===== config.mk =====
export PLATFORM = asap7
export DESIGN_NAME = i2c_master_ctrl
export DESIGN_NICKNAME = d
export VERILOG_FILES = /design/src/rtl/i2c_master_ctrl.sv
export SDC_FILE = /design/constraint.sdc
export NUM_CORES = 1
export LEC_CHECK = 0
export BUFFER_PORTS_ARGS = -buffer_cell BUFx2_ASAP7_75t_R
export CORE_AREA = 0.5 0.5 10.2 10.4
export CORNER = TC
export CTS_BUF_LIST = BUFx4_ASAP7_75t_R
export CTS_CLUSTER_SIZE = 25
export DETAILED_ROUTE_END_ITERATION = 10
export DIE_AREA = 0 0 10.7 10.9
export PLACE_DENSITY = 0.89
export SLEW_MARGIN = 20
export SYNTH_ARGS = -nofsm -noshare
export SYNTH_HDL_FRONTEND = slang
export SYNTH_SLANG_ARGS = --single-unit

===== constraint.sdc =====
# times in ps, capacitances in fF
create_clock -name wb_clk_i -period 470 [get_ports wb_clk_i]
set_input_delay 23.5 -clock wb_clk_i [delete_from_list [all_inputs] [get_ports wb_clk_i]]
set_output_delay 23.5 -clock wb_clk_i [all_outputs]
set_load 0.5 [all_outputs]

===== src/rtl/i2c_master_ctrl.sv =====
// i2c_master_ctrl: single-byte register I2C initiator on open-drain pads.
// Write: S dev+W reg data P.  Read: S dev+W reg Sr dev+R data NACK P.
// Ports: wb_clk_i/wb_rst_i (sync, active-high); cmd_* request with
//   cmd_valid/cmd_ready; rsp_valid pulse with rsp_rdata/rsp_nack; busy;
//   scl_i/scl_oeb, sda_i/sda_oeb pads (oeb=0 pulls low, 1 releases).
// Build option: I2C_CLK_STRETCH_EN honours target clock stretching on SCL.
module i2c_master_ctrl #(
    parameter int unsigned QDIV = 100
) (
    input  logic       wb_clk_i,
    input  logic       wb_rst_i,
    input  logic       cmd_valid,
    output logic       cmd_ready,
    input  logic       cmd_rw,
    input  logic [6:0] cmd_dev,
    input  logic [7:0] cmd_reg,
    input  logic [7:0] cmd_wdata,
    output logic       rsp_valid,
    output logic [7:0] rsp_rdata,
    output logic       rsp_nack,
    output logic       busy,
    input  logic       scl_i,
    output logic       scl_oeb,
    input  logic       sda_i,
    output logic       sda_oeb
);

    localparam logic [15:0] CNT_MAX = 16'(QDIV - 1);

    typedef enum logic [3:0] {
        S_IDLE,
        S_START,
        S_DEVW,
        S_REG,
        S_WDATA,
        S_RSTART,
        S_DEVR,
        S_RDATA,
        S_STOP
    } state_t;

    state_t      state_q, state_d;
    state_t      byte_next;
    logic [2:0]  qtr_q, qtr_d;
    logic [3:0]  bit_q, bit_d;
    logic [15:0] cnt_q, cnt_d;
    logic        rw_q, rw_d;
    logic [6:0]  dev_q, dev_d;
    logic [7:0]  reg_q, reg_d;
    logic [7:0]  wdata_q, wdata_d;
    logic [7:0]  rdata_q, rdata_d;
    logic        nack_q, nack_d;
    logic        busy_q, busy_d;
    logic        rsp_valid_q, rsp_valid_d;
    logic        cmd_ready_q, cmd_ready_d;
    logic        scl_oeb_q, scl_oeb_d;
    logic        sda_oeb_q, sda_oeb_d;
    logic        tick;
    logic        stall;
    logic [7:0]  tx_byte;
    logic        tx_bit;

`ifdef I2C_CLK_STRETCH_EN
    // SCL released but still low: a target is stretching, so the
    // quarter timer waits and the high phase starts at the real rise.
    assign stall = scl_oeb_q & ~scl_i;
`else
    logic scl_unused;
    assign scl_unused = scl_i;
    assign stall      = 1'b0;
`endif

    assign tick = (cnt_q == 16'd0);

    always_comb begin
        unique case (state_q)
            S_DEVW:  byte_next = S_REG;
            S_REG:   byte_next = rw_q ? S_RSTART : S_WDATA;
            S_DEVR:  byte_next = S_RDATA;
            default: byte_next = S_STOP;
        endcase
    end

    always_comb begin
        state_d     = state_q;
        qtr_d       = qtr_q;
        bit_d       = bit_q;
        cnt_d       = cnt_q;
        rw_d        = rw_q;
        dev_d       = dev_q;
        reg_d       = reg_q;
        wdata_d     = wdata_q;
        rdata_d     = rdata_q;
        nack_d      = nack_q;
        busy_d      = busy_q;
        rsp_valid_d = 1'b0;

        if (state_q == S_IDLE) begin
            cnt_d = CNT_MAX;
            if (cmd_valid && cmd_ready_q) begin
                rw_d    = cmd_rw;
                dev_d   = cmd_dev;
                reg_d   = cmd_reg;
                wdata_d = cmd_wdata;
                rdata_d = 8'h00;
                nack_d  = 1'b0;
                busy_d  = 1'b1;
                state_d = S_START;
                qtr_d   = 3'd0;
                bit_d   = 4'd0;
            end
        end else if (stall) begin
            cnt_d = cnt_q;
        end else if (!tick) begin
            cnt_d = cnt_q - 16'd1;
        end else begin
            cnt_d = CNT_MAX;
            unique case (state_q)
                S_START: begin
                    if (qtr_q == 3'd2) begin
                        state_d = S_DEVW;
                        qtr_d   = 3'd0;
                        bit_d   = 4'd0;
                    end else begin
                        qtr_d = qtr_q + 3'd1;
                    end
                end
                S_RSTART: begin
                    if (qtr_q == 3'd3) begin
                        state_d = S_DEVR;
                        qtr_d   = 3'd0;
                        bit_d   = 4'd0;
                    end else begin
                        qtr_d = qtr_q + 3'd1;
                    end
                end
                S_STOP: begin
                    if (qtr_q == 3'd5) begin
                        state_d     = S_IDLE;
                        qtr_d       = 3'd0;
                        busy_d      = 1'b0;
                        rsp_valid_d = 1'b1;
                    end else begin
                        qtr_d = qtr_q + 3'd1;
                    end
                end
                S_DEVW, S_REG, S_WDATA, S_DEVR, S_RDATA: begin
                    // q2->q3 boundary is the sampling point of every bit
                    if (qtr_q == 3'd2) begin
                        if (bit_q == 4'd8) begin
                            if (state_q != S_RDATA && sda_i)
                                nack_d = 1'b1;
                        end else if (state_q == S_RDATA) begin
                            rdata_d = {rdata_q[6:0], sda_i};
                        end
                    end
                    if (qtr_q == 3'd3) begin
                        qtr_d = 3'd0;
                        if (bit_q == 4'd8) begin
                            bit_d   = 4'd0;
                            state_d = nack_q ? S_STOP : byte_next;
                        end else begin
                            bit_d = bit_q + 4'd1;
                        end
                    end else begin
                        qtr_d = qtr_q + 3'd1;
                    end
                end
                default: begin
                    state_d = S_IDLE;
                    busy_d  = 1'b0;
                end
            endcase
        end
    end

    // Pad drive is derived from the next state so it is registered
    // alongside the state and changes only on quarter boundaries.
    always_comb begin
        unique case (state_d)
            S_DEVW:  tx_byte = {dev_q, 1'b0};
            S_REG:   tx_byte = reg_q;
            S_WDATA: tx_byte = wdata_q;
            S_DEVR:  tx_byte = {dev_q, 1'b1};
            default: tx_byte = 8'hFF;
        endcase
        tx_bit = tx_byte[3'd7 - bit_d[2:0]];

        unique case (state_d)
            S_START: begin
                scl_oeb_d = 1'b1;
                sda_oeb_d = (qtr_d == 3'd0);
            end
            S_RSTART: begin
                scl_oeb_d = (qtr_d != 3'd0);
                sda_oeb_d = (qtr_d < 3'd2);
            end
            S_STOP: begin
                scl_oeb_d = (qtr_d != 3'd0);
                sda_oeb_d = (qtr_d >= 3'd2);
            end
            S_DEVW, S_REG, S_WDATA, S_DEVR, S_RDATA: begin
                scl_oeb_d = qtr_d[1];
                if (bit_d == 4'd8 || state_d == S_RDATA)
                    sda_oeb_d = 1'b1;
                else
                    sda_oeb_d = tx_bit;
            end
            default: begin
                scl_oeb_d = 1'b1;
                sda_oeb_d = 1'b1;
            end
        endcase

        cmd_ready_d = (state_d == S_IDLE);
    end

    always_ff @(posedge wb_clk_i) begin
        if (wb_rst_i) begin
            state_q     <= S_IDLE;
            qtr_q       <= 3'd0;
            bit_q       <= 4'd0;
            cnt_q       <= CNT_MAX;
            rw_q        <= 1'b0;
            dev_q       <= 7'd0;
            reg_q       <= 8'd0;
            wdata_q     <= 8'd0;
            rdata_q     <= 8'd0;
            nack_q      <= 1'b0;
            busy_q      <= 1'b0;
            rsp_valid_q <= 1'b0;
            cmd_ready_q <= 1'b0;
            scl_oeb_q   <= 1'b1;
            sda_oeb_q   <= 1'b1;
        end else begin
            state_q     <= state_d;
            qtr_q       <= qtr_d;
            bit_q       <= bit_d;
            cnt_q       <= cnt_d;
            rw_q        <= rw_d;
            dev_q       <= dev_d;
            reg_q       <= reg_d;
            wdata_q     <= wdata_d;
            rdata_q     <= rdata_d;
            nack_q      <= nack_d;
            busy_q      <= busy_d;
            rsp_valid_q <= rsp_valid_d;
            cmd_ready_q <= cmd_ready_d;
            scl_oeb_q   <= scl_oeb_d;
            sda_oeb_q   <= sda_oeb_d;
        end
    end

    assign cmd_ready = cmd_ready_q;
    assign rsp_valid = rsp_valid_q;
    assign rsp_rdata = rdata_q;
    assign rsp_nack  = nack_q;
    assign busy      = busy_q;
    assign scl_oeb   = scl_oeb_q;
    assign sda_oeb   = sda_oeb_q;

endmodule

===== asap7_excerpts/config.mk =====
# Some lines of asap7/config.mk
# The design's config.mk overrides what is set with ?=.
export DONT_USE_CELLS          = *x1p*_ASAP7* *xp*_ASAP7*
export DONT_USE_CELLS          += SDF* ICG*
export IO_PLACER_H             ?= M4
export IO_PLACER_V             ?= M5
export PLACE_DENSITY ?= 0.60
export MIN_ROUTING_LAYER       ?= M2
export MIN_CLK_ROUTING_LAYER   ?= M4
export MAX_ROUTING_LAYER       ?= M7

===== asap7_excerpts/tech.lef =====
# Some lines of asap7/lef/asap7_tech_1x_201209.lef
LAYER M2
  TYPE ROUTING ;
  DIRECTION HORIZONTAL ;
  WIDTH 0.018 ;
  PITCH 0.045 0.036 ;
END M2
LAYER M3
  TYPE ROUTING ;
  DIRECTION VERTICAL ;
  PITCH 0.036 ;
  WIDTH 0.018 ;
END M3
LAYER M4
  TYPE ROUTING ;
  DIRECTION HORIZONTAL ;
  PITCH 0.048 ;
  WIDTH 0.024 ;
END M4
LAYER M5
  TYPE ROUTING ;
  DIRECTION VERTICAL ;
  PITCH 0.048 ;
  WIDTH 0.024 ;
END M5
LAYER M6
  TYPE ROUTING ;
  DIRECTION HORIZONTAL ;
  PITCH 0.064 ;
  WIDTH 0.032 ;
END M6
LAYER M7
  TYPE ROUTING ;
  DIRECTION VERTICAL ;
  PITCH 0.064 ;
  WIDTH 0.032 ;
  TYPE ROUTING ;
  DIRECTION VERTICAL ;
END M7
# Some lines of asap7/lef/asap7sc7p5t_28_R_1x_220121a.lef
SITE asap7sc7p5t
  CLASS CORE ;
  SIZE 0.054 BY 0.270 ;
END asap7sc7p5t

===== asap7_excerpts/setRC.tcl =====
# Some lines of asap7/setRC.tcl
# Resistance in kohm and capacitance in fF, per um of wire. Final timing uses extracted values instead.
set_layer_rc -layer M2 -resistance 4.62311E-02 -capacitance 1.84542E-01
set_layer_rc -layer M3 -resistance 3.63251E-02 -capacitance 1.53955E-01
set_layer_rc -layer M4 -resistance 2.03083E-02 -capacitance 1.89434E-01
set_layer_rc -layer M5 -resistance 1.93005E-02 -capacitance 1.71593E-01
set_layer_rc -layer M6 -resistance 1.18619E-02 -capacitance 1.76146E-01
set_layer_rc -layer M7 -resistance 1.25311E-02 -capacitance 1.47030E-01
set_wire_rc -signal -resistance 3.23151E-02 -capacitance 1.73323E-01
set_wire_rc -clock -resistance 5.13971E-02 -capacitance 1.44549E-01

===== asap7_excerpts/cells.lib =====
/* Excerpt of the cell library that the flow read, with its values unchanged. It holds, for a
   selection of cell families, the type with the most instances after synthesis (run 1). It also
   covers part of the worst setup path after layout (run 1). Some of that path's arcs have their
   delay table, with only the index points near the path's slews and loads. Of an arc's conditions,
   only those that set its delay on the path are kept. The other tables are samples, cut to their
   first index points. Units and nominal conditions, the same in each file, are given once. Other
   cells, attributes and tables are omitted. */
/* asap7/lib/NLDM/asap7sc7p5t_AO_RVT_TT_nldm_211120.lib.gz */
library (asap7sc7p5t_AO_RVT_TT_nldm_211120) {
  delay_model : table_lookup;
  capacitive_load_unit (1,ff);
  leakage_power_unit : "1pW";
  time_unit : "1ps";
  voltage_unit : "1V";
  nom_temperature : 25;
  nom_voltage : 0.7;
  operating_conditions (PVT_0P7V_25C) {
    process : 1;
    temperature : 25;
    voltage : 0.7;
  }
  lu_table_template (delay_template_7x7_x1) {
    variable_1 : input_net_transition;
    variable_2 : total_output_net_capacitance;
  }
  cell (AOI211x1_ASAP7_75t_R) {
    area : 0.17496;
    pin (Y) {
      direction : output;
      function : "(!A1 * !B * !C) + (!A2 * !B * !C)";
      max_capacitance : 46.08;
      timing () {
        related_pin : "C";
        timing_sense : negative_unate;
        timing_type : combinational;
        when : "(!A1 * A2 * !B)";
        cell_rise (delay_template_7x7_x1) {
          index_1 ("10, 20");
          index_2 ("0.72, 1.44, 2.88");
          values ( \
            "13.4373, 17.7843, 26.2581", \
            "16.3941, 20.7176, 29.0592" \
          );
        }
      }
    }
    pin (A1) {
      direction : input;
      capacitance : 0.821352;
      rise_capacitance : 0.813361;
      fall_capacitance : 0.821352;
    }
    pin (A2) {
      direction : input;
      capacitance : 0.905058;
      rise_capacitance : 0.889274;
      fall_capacitance : 0.905058;
    }
    pin (B) {
      direction : input;
      capacitance : 0.880672;
      rise_capacitance : 0.866963;
      fall_capacitance : 0.880672;
    }
    pin (C) {
      direction : input;
      capacitance : 0.96419;
      rise_capacitance : 0.96419;
      fall_capacitance : 0.96351;
    }
  }
}
/* asap7/lib/NLDM/asap7sc7p5t_INVBUF_RVT_TT_nldm_220122.lib.gz */
library (asap7sc7p5t_INVBUF_RVT_TT_nldm_211120) {
  cell (INVx1_ASAP7_75t_R) {
    area : 0.04374;
    leakage_power () {
      value : 51.1588;
    }
    pin (Y) {
      direction : output;
      function : "!A";
      max_capacitance : 46.08;
    }
    pin (A) {
      direction : input;
      capacitance : 0.619928;
      rise_capacitance : 0.619928;
      fall_capacitance : 0.619647;
    }
  }
}
/* asap7/lib/NLDM/asap7sc7p5t_OA_RVT_TT_nldm_211120.lib.gz */
library (asap7sc7p5t_OA_RVT_TT_nldm_211120) {
  lu_table_template (delay_template_7x7_x1) {
    variable_1 : input_net_transition;
    variable_2 : total_output_net_capacitance;
  }
  cell (OA211x2_ASAP7_75t_R) {
    area : 0.11664;
    leakage_power () {
      value : 158.446;
    }
    pin (Y) {
      direction : output;
      function : "(A1 * B * C) + (A2 * B * C)";
      max_capacitance : 92.16;
      timing () {
        related_pin : "A1";
        timing_sense : positive_unate;
        timing_type : combinational;
        cell_fall (delay_template_7x7_x1) {
          index_1 ("10, 20, 40");
          index_2 ("1.44, 2.88");
          values ( \
            "32.9037, 36.8356", \
            "35.2463, 39.199", \
            "40.2139, 44.1153" \
          );
        }
      }
    }
    pin (A1) {
      direction : input;
      capacitance : 0.488092;
      rise_capacitance : 0.483123;
      fall_capacitance : 0.488092;
    }
    pin (A2) {
      direction : input;
      capacitance : 0.516908;
      rise_capacitance : 0.516651;
      fall_capacitance : 0.516908;
    }
    pin (B) {
      direction : input;
      capacitance : 0.393812;
      rise_capacitance : 0.393812;
      fall_capacitance : 0.387549;
    }
    pin (C) {
      direction : input;
      capacitance : 0.404454;
      rise_capacitance : 0.404454;
      fall_capacitance : 0.395856;
    }
  }
}
/* asap7/lib/NLDM/asap7sc7p5t_SEQ_RVT_TT_nldm_220123.lib */
library (asap7sc7p5t_SEQ_RVT_TT_nldm_220123) {
  power_lut_template (passive_power_template_7x1) {
    variable_1 : input_transition_time;
  }
  cell (DFFHQNx1_ASAP7_75t_R) {
    area : 0.2916;
    leakage_power () {
      value : 229.737;
    }
    pin (QN) {
      direction : output;
      function : "IQN";
      max_capacitance : 46.08;
    }
    pin (CLK) {
      direction : input;
      capacitance : 0.474736;
      rise_capacitance : 0.474467;
      fall_capacitance : 0.474736;
      internal_power () {
        when : "(!D * !QN)";
        fall_power (passive_power_template_7x1) {
          index_1 ("5, 10");
          values ( \
            "0.573837, 0.570405" \
          );
        }
      }
    }
    pin (D) {
      direction : input;
      capacitance : 0.558822;
      rise_capacitance : 0.558822;
      fall_capacitance : 0.555706;
    }
    ff (IQN,IQNN) {
      clocked_on : "CLK";
      next_state : "!D";
    }
  }
}
/* asap7/lib/NLDM/asap7sc7p5t_SIMPLE_RVT_TT_nldm_211120.lib.gz */
library (asap7sc7p5t_SIMPLE_RVT_TT_nldm_211120) {
  lu_table_template (delay_template_7x7_x1) {
    variable_1 : input_net_transition;
    variable_2 : total_output_net_capacitance;
  }
  cell (AND4x2_ASAP7_75t_R) {
    area : 0.11664;
    pin (Y) {
      direction : output;
      function : "(A * B * C * D)";
      max_capacitance : 92.16;
      timing () {
        related_pin : "B";
        timing_sense : positive_unate;
        timing_type : combinational;
        cell_rise (delay_template_7x7_x1) {
          index_1 ("40, 80, 160");
          index_2 ("2.88, 5.76");
          values ( \
            "47.066, 54.6744", \
            "54.7035, 62.5484", \
            "66.0175, 74.0394" \
          );
        }
      }
    }
    pin (A) {
      direction : input;
      capacitance : 0.594102;
      rise_capacitance : 0.593134;
      fall_capacitance : 0.594102;
    }
    pin (B) {
      direction : input;
      capacitance : 0.551155;
      rise_capacitance : 0.551155;
      fall_capacitance : 0.540222;
    }
    pin (C) {
      direction : input;
      capacitance : 0.548683;
      rise_capacitance : 0.548683;
      fall_capacitance : 0.536434;
    }
    pin (D) {
      direction : input;
      capacitance : 0.565816;
      rise_capacitance : 0.565816;
      fall_capacitance : 0.553128;
    }
  }
  cell (NAND2x1_ASAP7_75t_R) {
    area : 0.08748;
    leakage_power () {
      value : 91.2355;
    }
    pin (Y) {
      direction : output;
      function : "(!A) + (!B)";
      max_capacitance : 46.08;
      timing () {
        related_pin : "B";
        timing_sense : negative_unate;
        timing_type : combinational;
        cell_fall (delay_template_7x7_x1) {
          index_1 ("20, 40");
          index_2 ("2.88, 5.76, 11.52");
          values ( \
            "17.7457, 25.9856, 42.3784", \
            "23.1671, 32.7547, 49.335" \
          );
        }
      }
    }
    pin (A) {
      direction : input;
      capacitance : 0.990183;
      rise_capacitance : 0.990183;
      fall_capacitance : 0.953971;
    }
    pin (B) {
      direction : input;
      capacitance : 0.990331;
      rise_capacitance : 0.988843;
      fall_capacitance : 0.990331;
    }
  }
  cell (OR3x1_ASAP7_75t_R) {
    area : 0.08748;
    pin (Y) {
      direction : output;
      function : "(A) + (B) + (C)";
      max_capacitance : 46.08;
      timing () {
        related_pin : "C";
        timing_sense : positive_unate;
        timing_type : combinational;
        cell_rise (delay_template_7x7_x1) {
          index_1 ("5, 10, 20");
          index_2 ("2.88, 5.76, 11.52");
          values ( \
            "23.2396, 34.7111, 57.4736", \
            "25.0419, 36.5235, 59.279", \
            "28.1275, 39.6234, 62.4006" \
          );
        }
      }
    }
    pin (A) {
      direction : input;
      capacitance : 0.591509;
      rise_capacitance : 0.591509;
      fall_capacitance : 0.589412;
    }
    pin (B) {
      direction : input;
      capacitance : 0.553062;
      rise_capacitance : 0.541743;
      fall_capacitance : 0.553062;
    }
    pin (C) {
      direction : input;
      capacitance : 0.553348;
      rise_capacitance : 0.540973;
      fall_capacitance : 0.553348;
    }
  }
}

* Use of the excerpt's cells after synthesis (run 1)
** Instances and area
- DFFHQNx1 :: number 65, total area 18.954 um^2
- NAND2x1 :: number 38, total area 3.324 um^2
- OA211x2 :: number 35, total area 4.082 um^2
- INVx1 :: number 33, total area 1.443 um^2
- OR3x1 :: number 28, total area 2.449 um^2
- AOI211x1 :: number 3, total area 0.525 um^2
- AND4x2 :: number 1, total area 0.117 um^2
- types not in the excerpt (36) :: number 222, total area 23.547 um^2
- all cells :: number 425, total area 54.442 um^2

* Cell delays on the worst setup path of the routed design (run 1)
Extracted parasitics: loads include the wires, and delays are computed at the effective capacitance, not at the whole load.
** Start of the path
- Path type :: flip-flop to flip-flop
- Clock arrival at the launching flip-flop :: 61.3 ps
** Arc by arc
- DFFHQNx1 :: timing arc CLK -> QN, edge in and out rise -> rise, wire delay to the input 0.0 ps, input slew 19.8 ps, fanout 4, load 3.26 fF, cell delay 66.3 ps
- AND4x2 :: timing arc B -> Y, edge in and out rise -> rise, wire delay to the input 0.2 ps, input slew 40.8 ps, fanout 7, load 5.05 fF, cell delay 52.7 ps
- AND4x1 :: timing arc A -> Y, edge in and out rise -> rise, wire delay to the input 0.4 ps, input slew 34.0 ps, fanout 6, load 6.05 fF, cell delay 57.9 ps
- BUFx3 :: timing arc A -> Y, edge in and out rise -> rise, wire delay to the input 1.2 ps, input slew 61.9 ps, fanout 12, load 11.66 fF, cell delay 43.4 ps
- OA211x2 :: timing arc C -> Y, edge in and out rise -> rise, wire delay to the input 2.1 ps, input slew 41.5 ps, fanout 3, load 2.50 fF, cell delay 36.5 ps
- OR3x1 :: timing arc C -> Y, edge in and out rise -> rise, wire delay to the input 0.3 ps, input slew 19.4 ps, fanout 4, load 2.99 fF, cell delay 28.2 ps
- NAND2x1 :: timing arc B -> Y, edge in and out rise -> fall, wire delay to the input 0.3 ps, input slew 31.0 ps, fanout 8, load 6.83 fF, cell delay 32.4 ps
- OA221x2 :: timing arc C -> Y, edge in and out fall -> fall, wire delay to the input 0.9 ps, input slew 49.7 ps, fanout 1, load 0.59 fF, cell delay 37.5 ps
- OA211x2 :: timing arc A1 -> Y, edge in and out fall -> fall, wire delay to the input 0.1 ps, input slew 10.7 ps, fanout 1, load 1.21 fF, cell delay 32.4 ps
- AOI211x1 :: timing arc C -> Y, edge in and out fall -> rise, wire delay to the input 0.1 ps, input slew 14.5 ps, fanout 1, load 1.09 fF, cell delay 17.0 ps
- OA31x2 :: timing arc A1 -> Y, edge in and out rise -> rise, wire delay to the input 0.1 ps, input slew 24.0 ps, fanout 1, load 0.63 fF, cell delay 31.3 ps
** At the end point
- Arrival :: 502.7 ps
- Data required time :: 520.6 ps
- Slack :: 17.9 ps

==> results.md, run 1 <==
- Run status: complete, no violations
- Fraction of final layout cells sized beyond drive strength 1: 44.4%
- Hold_sp: wb_rst_i
- Worst Path Required: 521 ps
- Clock transition at path regs: 21 ps
- Post-route clock skew: 4.03 ps
- Total gr overflow: 0
- Cell accounting for the most synthesized area: DFFHQNx1_ASAP7_75t_R
- Power per unit of standard cell area: 5260 mW/mm2
- Count of H-tree levels built during CTS: 3
- Initial cell density of the core: 58.3%
- Post-Synthesis Cells: 425
- Total die area: 117 um2
- Post-synthesis sequential area ratio: 34.8%
- Vias in the first global route: 3901
- Layout fillers: 457
- Mean Syn Cell Area: 0.128 um2
- Endpoint kind of the worst setup timing path: flop
- Max-cap viol count: 0
- Worst vdd rail ir drop: 0.00191 V
- Wire length of the first global-routing pass: 1.69 mm
- Type of the setup path with the least slack: flop to flop
- Detail-routed via count per cell: 7.47
- Maximum number of pins on one net before global-route repair: 36
- Core area: 93.4 um2
- Number of hold violations in the final report: 0
- Period utilisation layout: 96.2%
- Highest-count cells in the layout ignoring fill and taps: 66 x BUFx2_ASAP7_75t_R, 65 x DFFHQNx1_ASAP7_75t_R, 38 x NAND2x1_ASAP7_75t_R, 35 x OA211x2_ASAP7_75t_R
- Estimated wirelength of the detail-placed design: 750 um
- Routability-driven placement congestion ratio: 0.605
- Number of distinct library cell variants in the gate-level netlist after synthesis: 43
- Setup slack at placement: 17.6 ps
- Y dimension of the die: 10.9 um
- Max Transition Viols Final: 0
- Startpoint of the most critical register-to-register path: cnt_q[1]$_SDFF_PP1_
- Buffers & Inverters on Critical Path: 1
- Top-level I/O count: 43
- Critical Path Start: cnt_q[1]$_SDFF_PP1_
- Critical path destination: sda_oeb$_SDFF_PP1_
- TritonCTS clock tree: done
- Syn Nets: 454
- Setup slack, reg-to-reg: 18 ps
- Worst path top cell family by delay: simple AND/OR/NAND/NOR gates
- Number of register bits inferred by synthesis: 65
- Number of clock sinks: 65
- Drt first pass iters: 6
- Crit-path max FO: 12
- R2R Path End: sda_oeb$_SDFF_PP1_
- Area growth from synthesis to final layout: 13.1%
- Setup repair after global routing missed its margin: no
- Clk buf depth: 2
- Flip-flop and latch area: 19.0 um2
- Post-synthesis async set-or-reset flop share: 0%
- Remaining design rule violation count: 0
- Number of warning messages in the yosys log: 1
- Post-Synthesis Cell Area: 54.4 um2
- Least setup slack across all paths after layout: 17.9 ps
- Crit path max-delay cell type: DFFHQNx1_ASAP7_75t_R
- Most common cell on crit path: OA211x2_ASAP7_75t_R
- Ordered cell list for the critical path: AND4x2 > AND4x1 > BUFx3 > OA211x2 > OR3x1 > NAND2x1 > OA221x2 > OA211x2 > AOI211x1 > OA31x2
- WL/cell: 1.84 um
- Maximum frequency from static timing analysis: 2210 MHz
- Static leakage: 59.4 nW
- Std cell rows: 36
- Delay of the slowest critical-path stage: 66 ps
- R2R depth: 10
- Multi-input gate area: 31.9 um2
- Predominant post-synthesis flop cell: DFFHQNx1_ASAP7_75t_R
- Min-delay worst type: input port to flop
- Width of the die: 10.7 um
- Number of DRC markers in iteration 0: 95
- Root buffer selected by CTS: BUFx4_ASAP7_75t_R
- Final total negative setup slack: 0 ps
- Post-layout min period: 452 ps
- Depth of the critical timing path with buffers and inverters included: 10
- Final Routed Wirelength: 1.04 mm
- Worst slew slack as a fraction of its limit: 63.2%
- Remaining number of nets flagged by the antenna check after routing: 0
- Final setup vio count: 0
- Slew at the pin with the worst max-slew slack: 118 ps
- Fin area: 61.6 um2
- Via count of the routed design: 4203
- Most common cell after layout, fill and taps aside: BUFx2_ASAP7_75t_R
- Largest cells by area after synthesis: DFFHQNx1_ASAP7_75t_R 35%, OA211x2_ASAP7_75t_R 7.5%, OA21x2_ASAP7_75t_R 6.2%
- Diodes inserted: 0
- Area share of the largest cell type after synthesis: 34.8%
- Clock network latency to the later pin of the worst-skew pair: 62 ps
- Number of clock buffers inserted by TritonCTS: 9
- Arrival time of the worst setup path: 503 ps
- Area after detailed placement: 58.3 um2
- Setup crit start kind: flop
- All-layer global routing usage: 11.3%
- Number of port buffers: 41
- Nets: 515
[flip-flops by register name, summed over array words and instances (netlist names), 3 cells and up]
| register | flops |
|---|---|
| rsp_rdata | 8 |
| reg_q | 8 |
| state_q | 4 |
| cnt_q | 16 |
| dev_q | 7 |
| wdata_q | 8 |
| bit_q | 4 |
| qtr_q | 3 |
[power breakdown]
| group | total, W | leakage, nW | internal [W] | switching (W) |
|---|---|---|---|---|
| combinational | 0.0000424 | 43.4 | 0.0000224 | 0.0000199 |
| clock | 0.000105 | 1.66 | 0.0000479 | 0.0000572 |
| sequential | 0.000177 | 14.3 | 0.000172 | 0.00000492 |
| total | 0.000324 | 59.4 | 0.000242 | 0.0000820 |
[synthesized netlist by cell type (all sizes together), types with 3 or more instances]
cell	number
NAND2	38
AO32	3
OAI21	5
AND4	14
INV	34
XNOR2	6
AO21	11
XOR2	4
NOR2	23
AND5	4
AND2	26
OR2	5
AND3	23
OR3	28
OR4	8
NOR3	3
BUF	25
AOI211	3
OA211	35
OA22	4
OA21	33
DFFHQN	65
AOI21	9
[kinds of logic after synthesis]
group	after synthesis	synth area share (%)
simple gates	175	30.1
compound gates	116	25.6
flops	65	34.8
buf+inv	59	6.56
xor+xnor	10	2.95
[worst reg2reg max path, stage by stage, from the launching register on]
cell,delay [ps]
DFFHQNx1_ASAP7_75t_R,66
AND4x2_ASAP7_75t_R,53
AND4x1_ASAP7_75t_R,58
BUFx3_ASAP7_75t_R,45
OA211x2_ASAP7_75t_R,39
OR3x1_ASAP7_75t_R,29
NAND2x1_ASAP7_75t_R,33
OA221x2_ASAP7_75t_R,38
OA211x2_ASAP7_75t_R,32
AOI211x1_ASAP7_75t_R,17
OA31x2_ASAP7_75t_R,31
[through the flow]
| stage | total power [W] | hold WS, ps | cells | util (%) |
|---|---|---|---|---|
| after floorplan | 0.000214 | 42.9 | 425 | - |
| after global placement | 0.000221 | 51.8 | 522 | 62.4 |
| after detailed placement | 0.000222 | 51.7 | 522 | 62.4 |
| after CTS | 0.000324 | 1.36 | 562 | 65.8 |
| after global routing | 0.000332 | 2.30 | 563 | 65.9 |
| final | 0.000324 | 3.95 | 563 | 65.9 |
[worst min path at each step]
| stage | end | cells after the start |
|---|---|---|
| 2_1_floorplan | dev_q[0]$_SDFFE_PP0P_ | 1 |
| 5_1_grt | busy$_SDFFE_PP0P_ | 2 |
| 6_report | busy$_SDFFE_PP0P_ | 2 |
| 4_1_cts | rsp_rdata[0]$_SDFFE_PP0P_ | 3 |
| 3_3_place_gp | cnt_q[15]$_SDFF_PP0_ | 1 |
| 3_5_place_dp | cnt_q[15]$_SDFF_PP0_ | 1 |
[timing repair]
action / 4_1_cts / 5_1_grt
setup buffers: 0 / 0
resized for setup: 0 / 0
hold endpoints to repair: 24 / 1
hold buffers: 24 / 1
[per-layer routing]
metal  global-route usage (%)  vias to the layer above  wire length (um)
M1                          -                     1641                 -
M2                       25.0                     2218               364
M3                       22.8                      305               529
M4                       2.45                       39               105
M5                       4.42                        0                36
M6                          0                        0                 0
M7                          0                        -                 0
[cell type report]
class | count | area share [%]
Clock inverter | 4 | 0.403
Clock buffer | 12 | 1.99
Multi-Input combinational cell | 301 | 51.8
Sequential cell | 65 | 30.8
Inverter | 34 | 2.46
Timing Repair Buffer | 75 | 9.10
Tap cell | 72 | 3.41
Power figures use the tool's default switching activity.
==> run 2, diff against run 1 <==
==> constraint.sdc (replaced) <==
# times in ps, capacitances in fF
create_clock -name wb_clk_i -period 490 [get_ports wb_clk_i]
set_input_delay 24.5 -clock wb_clk_i [delete_from_list [all_inputs] [get_ports wb_clk_i]]
set_output_delay 24.5 -clock wb_clk_i [all_outputs]
set_load 0.5 [all_outputs]
==> results.md, run 2 (synthesis gave the netlist of run 1 again) <==
- Run status: complete, no violations
- Count of H-tree levels built during CTS: 3
- M2 Routed Length: 374 um
- Static leakage: 58.7 nW
- Highest-count cells in the layout ignoring fill and taps: 66 x BUFx2_ASAP7_75t_R, 65 x DFFHQNx1_ASAP7_75t_R, 38 x NAND2x1_ASAP7_75t_R, 35 x OA211x2_ASAP7_75t_R
- Via count of the routed design: 4108
- Crit-path max FO: 13
- Wire length of the first global-routing pass: 1.65 mm
- Detail-routed via count per cell: 7.34
- Vias in the first global route: 3844
- Max Transition Viols Final: 0
- Number of DRC markers in iteration 0: 108
- Worst slew slack as a fraction of its limit: 62.7%
- Top-level I/O count: 43
- Maximum number of pins on one net before global-route repair: 36
- Remaining design rule violation count: 0
- Worst vdd rail ir drop: 0.00197 V
- Maximum frequency from static timing analysis: 2200 MHz
- Arrival time of the worst setup path: 506 ps
- Final design utilization: 65.6%
- Resize count post-CTS: 0
- Buffers & Inverters on Critical Path: 1
- Estimated wirelength of the detail-placed design: 727 um
- Ordered cell list for the critical path: AND4x2 > AND4x1 > BUFx3 > OR2x2 > OAI21x1 > AND4x1 > OA211x2 > OA211x2 > AOI211x1 > OA31x2
- Total die area: 117 um2
- Fraction of final layout cells sized beyond drive strength 1: 44.1%
- Root buffer selected by CTS: BUFx4_ASAP7_75t_R
- Worst Path Required: 541 ps
- Area growth from synthesis to final layout: 12.5%
- Number of clock sinks: 65
- Post-route clock skew: 4.26 ps
- Worst path top cell family by delay: simple AND/OR/NAND/NOR gates
- Max-cap viol count: 0
- Width of the die: 10.7 um
- Final Routed Wirelength: 1.01 mm
- Clock transition at path regs: 23 ps
- Crit path max-delay cell type: DFFHQNx1_ASAP7_75t_R
- Setup repair after global routing missed its margin: no
- Number of clock buffers inserted by TritonCTS: 9
- Delay of the slowest critical-path stage: 70 ps
- Y dimension of the die: 10.9 um
- Worst hold slack: 2.89 ps
- Max FFs per register: 16
- Number of hold violations in the final report: 0
- Final setup vio count: 0
- Post-layout min period: 455 ps
- M3 WL post-DR: 518 um
- Most common cell after layout, fill and taps aside: BUFx2_ASAP7_75t_R
- Diodes inserted: 0
- Total M4 wirelength after detailed routing: 92 um
- Clk buf depth: 2
- Slew at the pin with the worst max-slew slack: 119 ps
- Core area: 93.4 um2
- Endpoint kind of the worst setup timing path: flop
- Power per unit of standard cell area: 5030 mW/mm2
- Period utilisation layout: 92.9%
- Total gr overflow: 0
- Final total negative setup slack: 0 ps
- Number of port buffers: 41
- Clock network latency to the later pin of the worst-skew pair: 63 ps
- Setup crit start kind: flop
- Register with the most flip-flops: cnt_q
- Type of the setup path with the least slack: flop to flop
- Nets: 512
- WL/cell: 1.81 um
- Initial cell density of the core: 58.3%
- Routability-driven placement congestion ratio: 0.595
- Drt first pass iters: 4
- TritonCTS clock tree: done
- All-layer global routing usage: 10.9%
- Final Total Pwr: 0.000308 W
- Min-delay worst type: input port to flop
- Remaining number of nets flagged by the antenna check after routing: 0
- Std cell rows: 36
-- run 2: power breakdown --
part            total, W  leakage, nW  internal (W)  switching, W
Sequential      0.000169         14.3      0.000164    0.00000471
Clock          0.0000985         1.60     0.0000406     0.0000579
Combinational  0.0000402         42.8     0.0000214     0.0000187
-- run 2: final cells by class --
type                            count  area, um2
Fill cell                         441       32.2
Timing Repair Buffer               72       5.34
Inverter                           34       1.52
Sequential cell                    65       19.0
Tap cell                           72       2.10
Clock buffer                       10       1.02
Clock inverter                      6      0.408
Multi-Input combinational cell    301       31.9
-- run 2: repair_timing --
action / in CTS / in global routing
endpoints found under the hold margin: 24 / 1
setup buffers: 0 / 0
hold buffers: 24 / 1
-- run 2: path summary, 6_finish.rpt --
check / startpoint / endpoint / slack [ps] / cells after the start
worst max-delay path: cnt_q[0]$_SDFF_PP1_ / sda_oeb$_SDFF_PP1_ / 35 / 10
worst min-delay path: wb_rst_i / busy$_SDFFE_PP0P_ / 3 / 2
worst max register to register: cnt_q[0]$_SDFF_PP1_ / sda_oeb$_SDFF_PP1_ / 35 / 10
worst min register to register: cnt_q[15]$_SDFF_PP0_ / cnt_q[15]$_SDFF_PP0_ / 52 / 1
-- run 2: per-stage QoR --
step / cells / setup slack (ps) / instance area [um2]
floorplan: 425 / 68.2 / 54.4
global placement: 519 / 43.7 / 58.0
detailed placement: 519 / 40.0 / 58.0
CTS: 559 / 40.8 / 61.2
global route: 560 / 22.7 / 61.3
finish: 560 / 34.8 / 61.3
-- run 2: routing by layer --
metal	up-vias	GRT usage (%)	share of wire (%)
M5	0	3.75	2.6
M6	0	0	0
M4	38	2.27	9.1
M3	261	22.4	51
M7	-	0	0
M2	2174	24.6	37
M1	1635	-	-
==> run 3, diff against run 2 <==
==> config.mk (replaced) <==
export PLATFORM = asap7
export DESIGN_NAME = i2c_master_ctrl
export DESIGN_NICKNAME = d
export VERILOG_FILES = /design/src/rtl/i2c_master_ctrl.sv
export SDC_FILE = /design/constraint.sdc
export NUM_CORES = 1
export LEC_CHECK = 0
export ABC_AREA = 1
export BUFFER_PORTS_ARGS = -buffer_cell BUFx3_ASAP7_75t_R
export CORE_AREA = 0.5 0.5 10.6 10.8
export CORNER = TC
export CTS_BUF_LIST = BUFx4_ASAP7_75t_R
export CTS_CLUSTER_SIZE = 25
export DETAILED_ROUTE_END_ITERATION = 10
export DIE_AREA = 0 0 11.1 11.3
export PLACE_DENSITY = 0.89
export REMOVE_ABC_BUFFERS = 1
export SLEW_MARGIN = 20
export SYNTH_ARGS = -nofsm -noshare
export SYNTH_HDL_FRONTEND = slang
export SYNTH_SLANG_ARGS = --single-unit
==> results.md, run 3 <==
- Setup slack, reg-to-reg: 42 ps
- Number of port buffers: 41
- Setup slack at placement: 42.6 ps
- Maximum number of pins on one net before global-route repair: 43
- Number of register bits inferred by synthesis: 65
- Resize count post-CTS: 0
- Delay of the slowest critical-path stage: 72 ps
- Remaining design rule violation count: 0
- Number of clock buffers inserted by TritonCTS: 9
- Static leakage: 68.8 nW
- WL/cell: 1.58 um
- Register with the most flip-flops: cnt_q
- Setup repair after global routing missed its margin: no
- Slew at the pin with the worst max-slew slack: 126 ps
- R2R Path End: sda_oeb$_SDFF_PP1_
- Core area: 103 um2
- Hold Path End: rsp_nack$_SDFFE_PP0P_
- Least setup slack across all paths after layout: 42.1 ps
- Post-synthesis sequential area ratio: 31.7%
- Flip-flop and latch area: 19.0 um2
- Post-Synthesis Cells: 499
- Width of the die: 11.1 um
- Wire length of the first global-routing pass: 1.79 mm
- Power per unit of standard cell area: 4500 mW/mm2
- Routability-driven placement congestion ratio: 0.616
- M2 Routed Length: 363 um
- Count leader, synth: INVx1_ASAP7_75t_R
- Total gr overflow: 0
- Largest cells by area after synthesis: DFFHQNx1_ASAP7_75t_R 32%, OA21x2_ASAP7_75t_R 8.0%, AOI21x1_ASAP7_75t_R 8.0%
- Area share of the largest cell type after synthesis: 31.7%
- R2R depth: 17
- M3 WL post-DR: 584 um
- Number of clock sinks: 65
- Mean Syn Cell Area: 0.120 um2
- Post-synthesis async set-or-reset flop share: 0%
- Arrival time of the worst setup path: 508 ps
- Non-filler cells in the finished layout: 668
- Clk buf depth: 2
- Final design utilization: 67.5%
- Worst vdd rail ir drop: 0.00225 V
- Fraction of final layout cells sized beyond drive strength 1: 38.3%
- Crit-path max FO: 9
- Number of DRC markers in iteration 0: 87
- Min-delay worst type: input port to flop
- TritonCTS clock tree: done
- Highest Signal Layer: M5
- Run status: complete, no violations
- Most common cell after layout, fill and taps aside: INVx1_ASAP7_75t_R
- Predominant post-synthesis flop cell: DFFHQNx1_ASAP7_75t_R
- Via count of the routed design: 4324
- Clock network latency to the later pin of the worst-skew pair: 63 ps
- Max FFs per register: 16
- Total M4 wirelength after detailed routing: 84 um
- Endpoint kind of the worst setup timing path: flop
- Area after detailed placement: 64.7 um2
- Setup crit start kind: flop
- Crit path max-delay cell type: DFFHQNx1_ASAP7_75t_R
- Vias in the first global route: 4232
- Y dimension of the die: 11.3 um
- Post-synth top cells: 66 x INVx1_ASAP7_75t_R, 65 x DFFHQNx1_ASAP7_75t_R, 51 x NAND2x1_ASAP7_75t_R
- Worst Path Required: 550 ps
- Worst slew slack as a fraction of its limit: 60.7%
- Remaining number of nets flagged by the antenna check after routing: 0
- Final total negative setup slack: 0 ps
- Number of warning messages in the yosys log: 1
- Root buffer selected by CTS: BUFx4_ASAP7_75t_R
- Cell count of the worst hold path: 3
- All-layer global routing usage: 11.1%
- Max Transition Viols Final: 0
- Max-cap viol count: 0
- Nets: 617
- Std cell rows: 38
- Post-layout min period: 448 ps
- Drt first pass iters: 6
- Top-level I/O count: 43
- Total die area: 125 um2
- Startpoint of the most critical register-to-register path: qtr_q[0]$_SDFF_PP0_
- Number of distinct library cell variants in the gate-level netlist after synthesis: 34
- Layout fillers: 499
- Count of H-tree levels built during CTS: 3
- Post-route clock skew: 4.61 ps
- Period utilisation layout: 91.4%
- Area growth from synthesis to final layout: 16.1%
- Placed instance count: 605
- Ordered cell list for the critical path: INVx1 > NAND3x2 > INVx3 > AOI21x1 > INVx1 > OAI21x1 > AOI21x1 > OAI21x1 > NOR2x2 > NAND2x1 > INVx2 > NAND2x1 > NAND3x1 > AOI21x1 > NOR2x1 > OAI21x1 > NAND2x2
- Maximum frequency from static timing analysis: 2230 MHz
- Multi-input gate area: 35.9 um2
- Clock transition at path regs: 22 ps
- Highest-count cells in the layout ignoring fill and taps: 66 x INVx1_ASAP7_75t_R, 65 x DFFHQNx1_ASAP7_75t_R, 51 x NAND2x1_ASAP7_75t_R, 48 x BUFx2_ASAP7_75t_R, 47 x OA21x2_ASAP7_75t_R
- Type of the setup path with the least slack: flop to flop
- Diodes inserted: 0
- Fin area: 69.5 um2
- Hold_sp: sda_i
- Initial cell density of the core: 58.1%
- Post-Synthesis Cell Area: 59.9 um2
- Detail-routed via count per cell: 6.47
- Final setup vio count: 0
- Final Routed Wirelength: 1.05 mm
- Cell accounting for the most synthesized area: DFFHQNx1_ASAP7_75t_R
- Estimated wirelength of the detail-placed design: 769 um
- Number of hold violations in the final report: 0
## run 3: cell count changes after synthesis, moves of 9 or more
cell                 change
INVx1_ASAP7_75t_R       +33
OA211x2_ASAP7_75t_R     -33
NAND2x2_ASAP7_75t_R      +9
NAND2x1_ASAP7_75t_R     +13
AO21x1_ASAP7_75t_R      +13
OR3x1_ASAP7_75t_R       -22
NOR2x1_ASAP7_75t_R      +18
OAI21x1_ASAP7_75t_R     +26
OA21x2_ASAP7_75t_R      +14
AOI21x1_ASAP7_75t_R     +32
## run 3: what timing repair did
action / in CTS / in global routing
setup buffers: 0 / 0
setup endpoints to repair: 0 / 0
hold buffers: 46 / 2
endpoints found under the hold margin: 24 / 2
## run 3: where the power goes
| part | switching (W) | total (W) | internal [W] |
|---|---|---|---|
| Sequential | 0.00000471 | 0.000169 | 0.000164 |
| Combinational | 0.0000239 | 0.0000484 | 0.0000244 |
| Clock | 0.0000581 | 0.0000957 | 0.0000375 |
## run 3: cell type report
cell class                 count  share of cell area (%)
clock buffer                   9                    1.32
inverter                      77                    5.20
timing repair buffer          94                    10.8
clock inverter                 6                   0.629
tap                           76                    3.19
multi-input combinational    341                    51.6
sequential                    65                    27.3
## run 3: worst max path at each step
| stage | slack [ps] | cells after the start | startpoint | to |
|---|---|---|---|---|
| final | 42 | 17 | qtr_q[0]$_SDFF_PP0_ | sda_oeb$_SDFF_PP1_ |
| after global routing | 23 | 17 | qtr_q[0]$_SDFF_PP0_ | sda_oeb$_SDFF_PP1_ |
| after CTS | 43 | 17 | qtr_q[0]$_SDFF_PP0_ | sda_oeb$_SDFF_PP1_ |
| after detailed placement | 43 | 16 | qtr_q[0]$_SDFF_PP0_ | sda_oeb$_SDFF_PP1_ |
| after global placement | 49 | 16 | qtr_q[0]$_SDFF_PP0_ | sda_oeb$_SDFF_PP1_ |
| after floorplan | 17 | 10 | state_q[2]$_SDFF_PP0_ | rsp_rdata[0]$_SDFFE_PP0P_ |
## run 3: critical path, delay by kind of cell (launching register included)
kind,cells,cell delay (ps)
buffers and inverters,4,87
and+or+nand+nor,7,151
DFF,1,72
AOI/OAI and AO/OA,6,131
## run 3: cell families after synthesis
family	Yosys count	synth area share, %
AND/OR/NAND/NOR	184	31.0
AO/OA/AOI/OAI	152	27.6
buffers and inverters	93	8.43
flip-flops	65	31.7
XOR/XNOR	5	1.34
## run 3: stage by stage
step | power, W | hold slack [ps]
3_5_place_dp | 0.000217 | 50.5
6_report | 0.000313 | 6.25
3_3_place_gp | 0.000217 | 50.4
2_1_floorplan | 0.000206 | 21.7
4_1_cts | 0.000313 | 0.328
5_1_grt | 0.000321 | 3.75
## run 3: metal layers
layer  global-route usage, %  vias to the layer above
M5                      2.11                        0
M2                      22.4                     2312
M6                         0                        0
M1                         -                     1793
M3                      25.6                      184
M7                         0                        -
M4                      3.36                       35
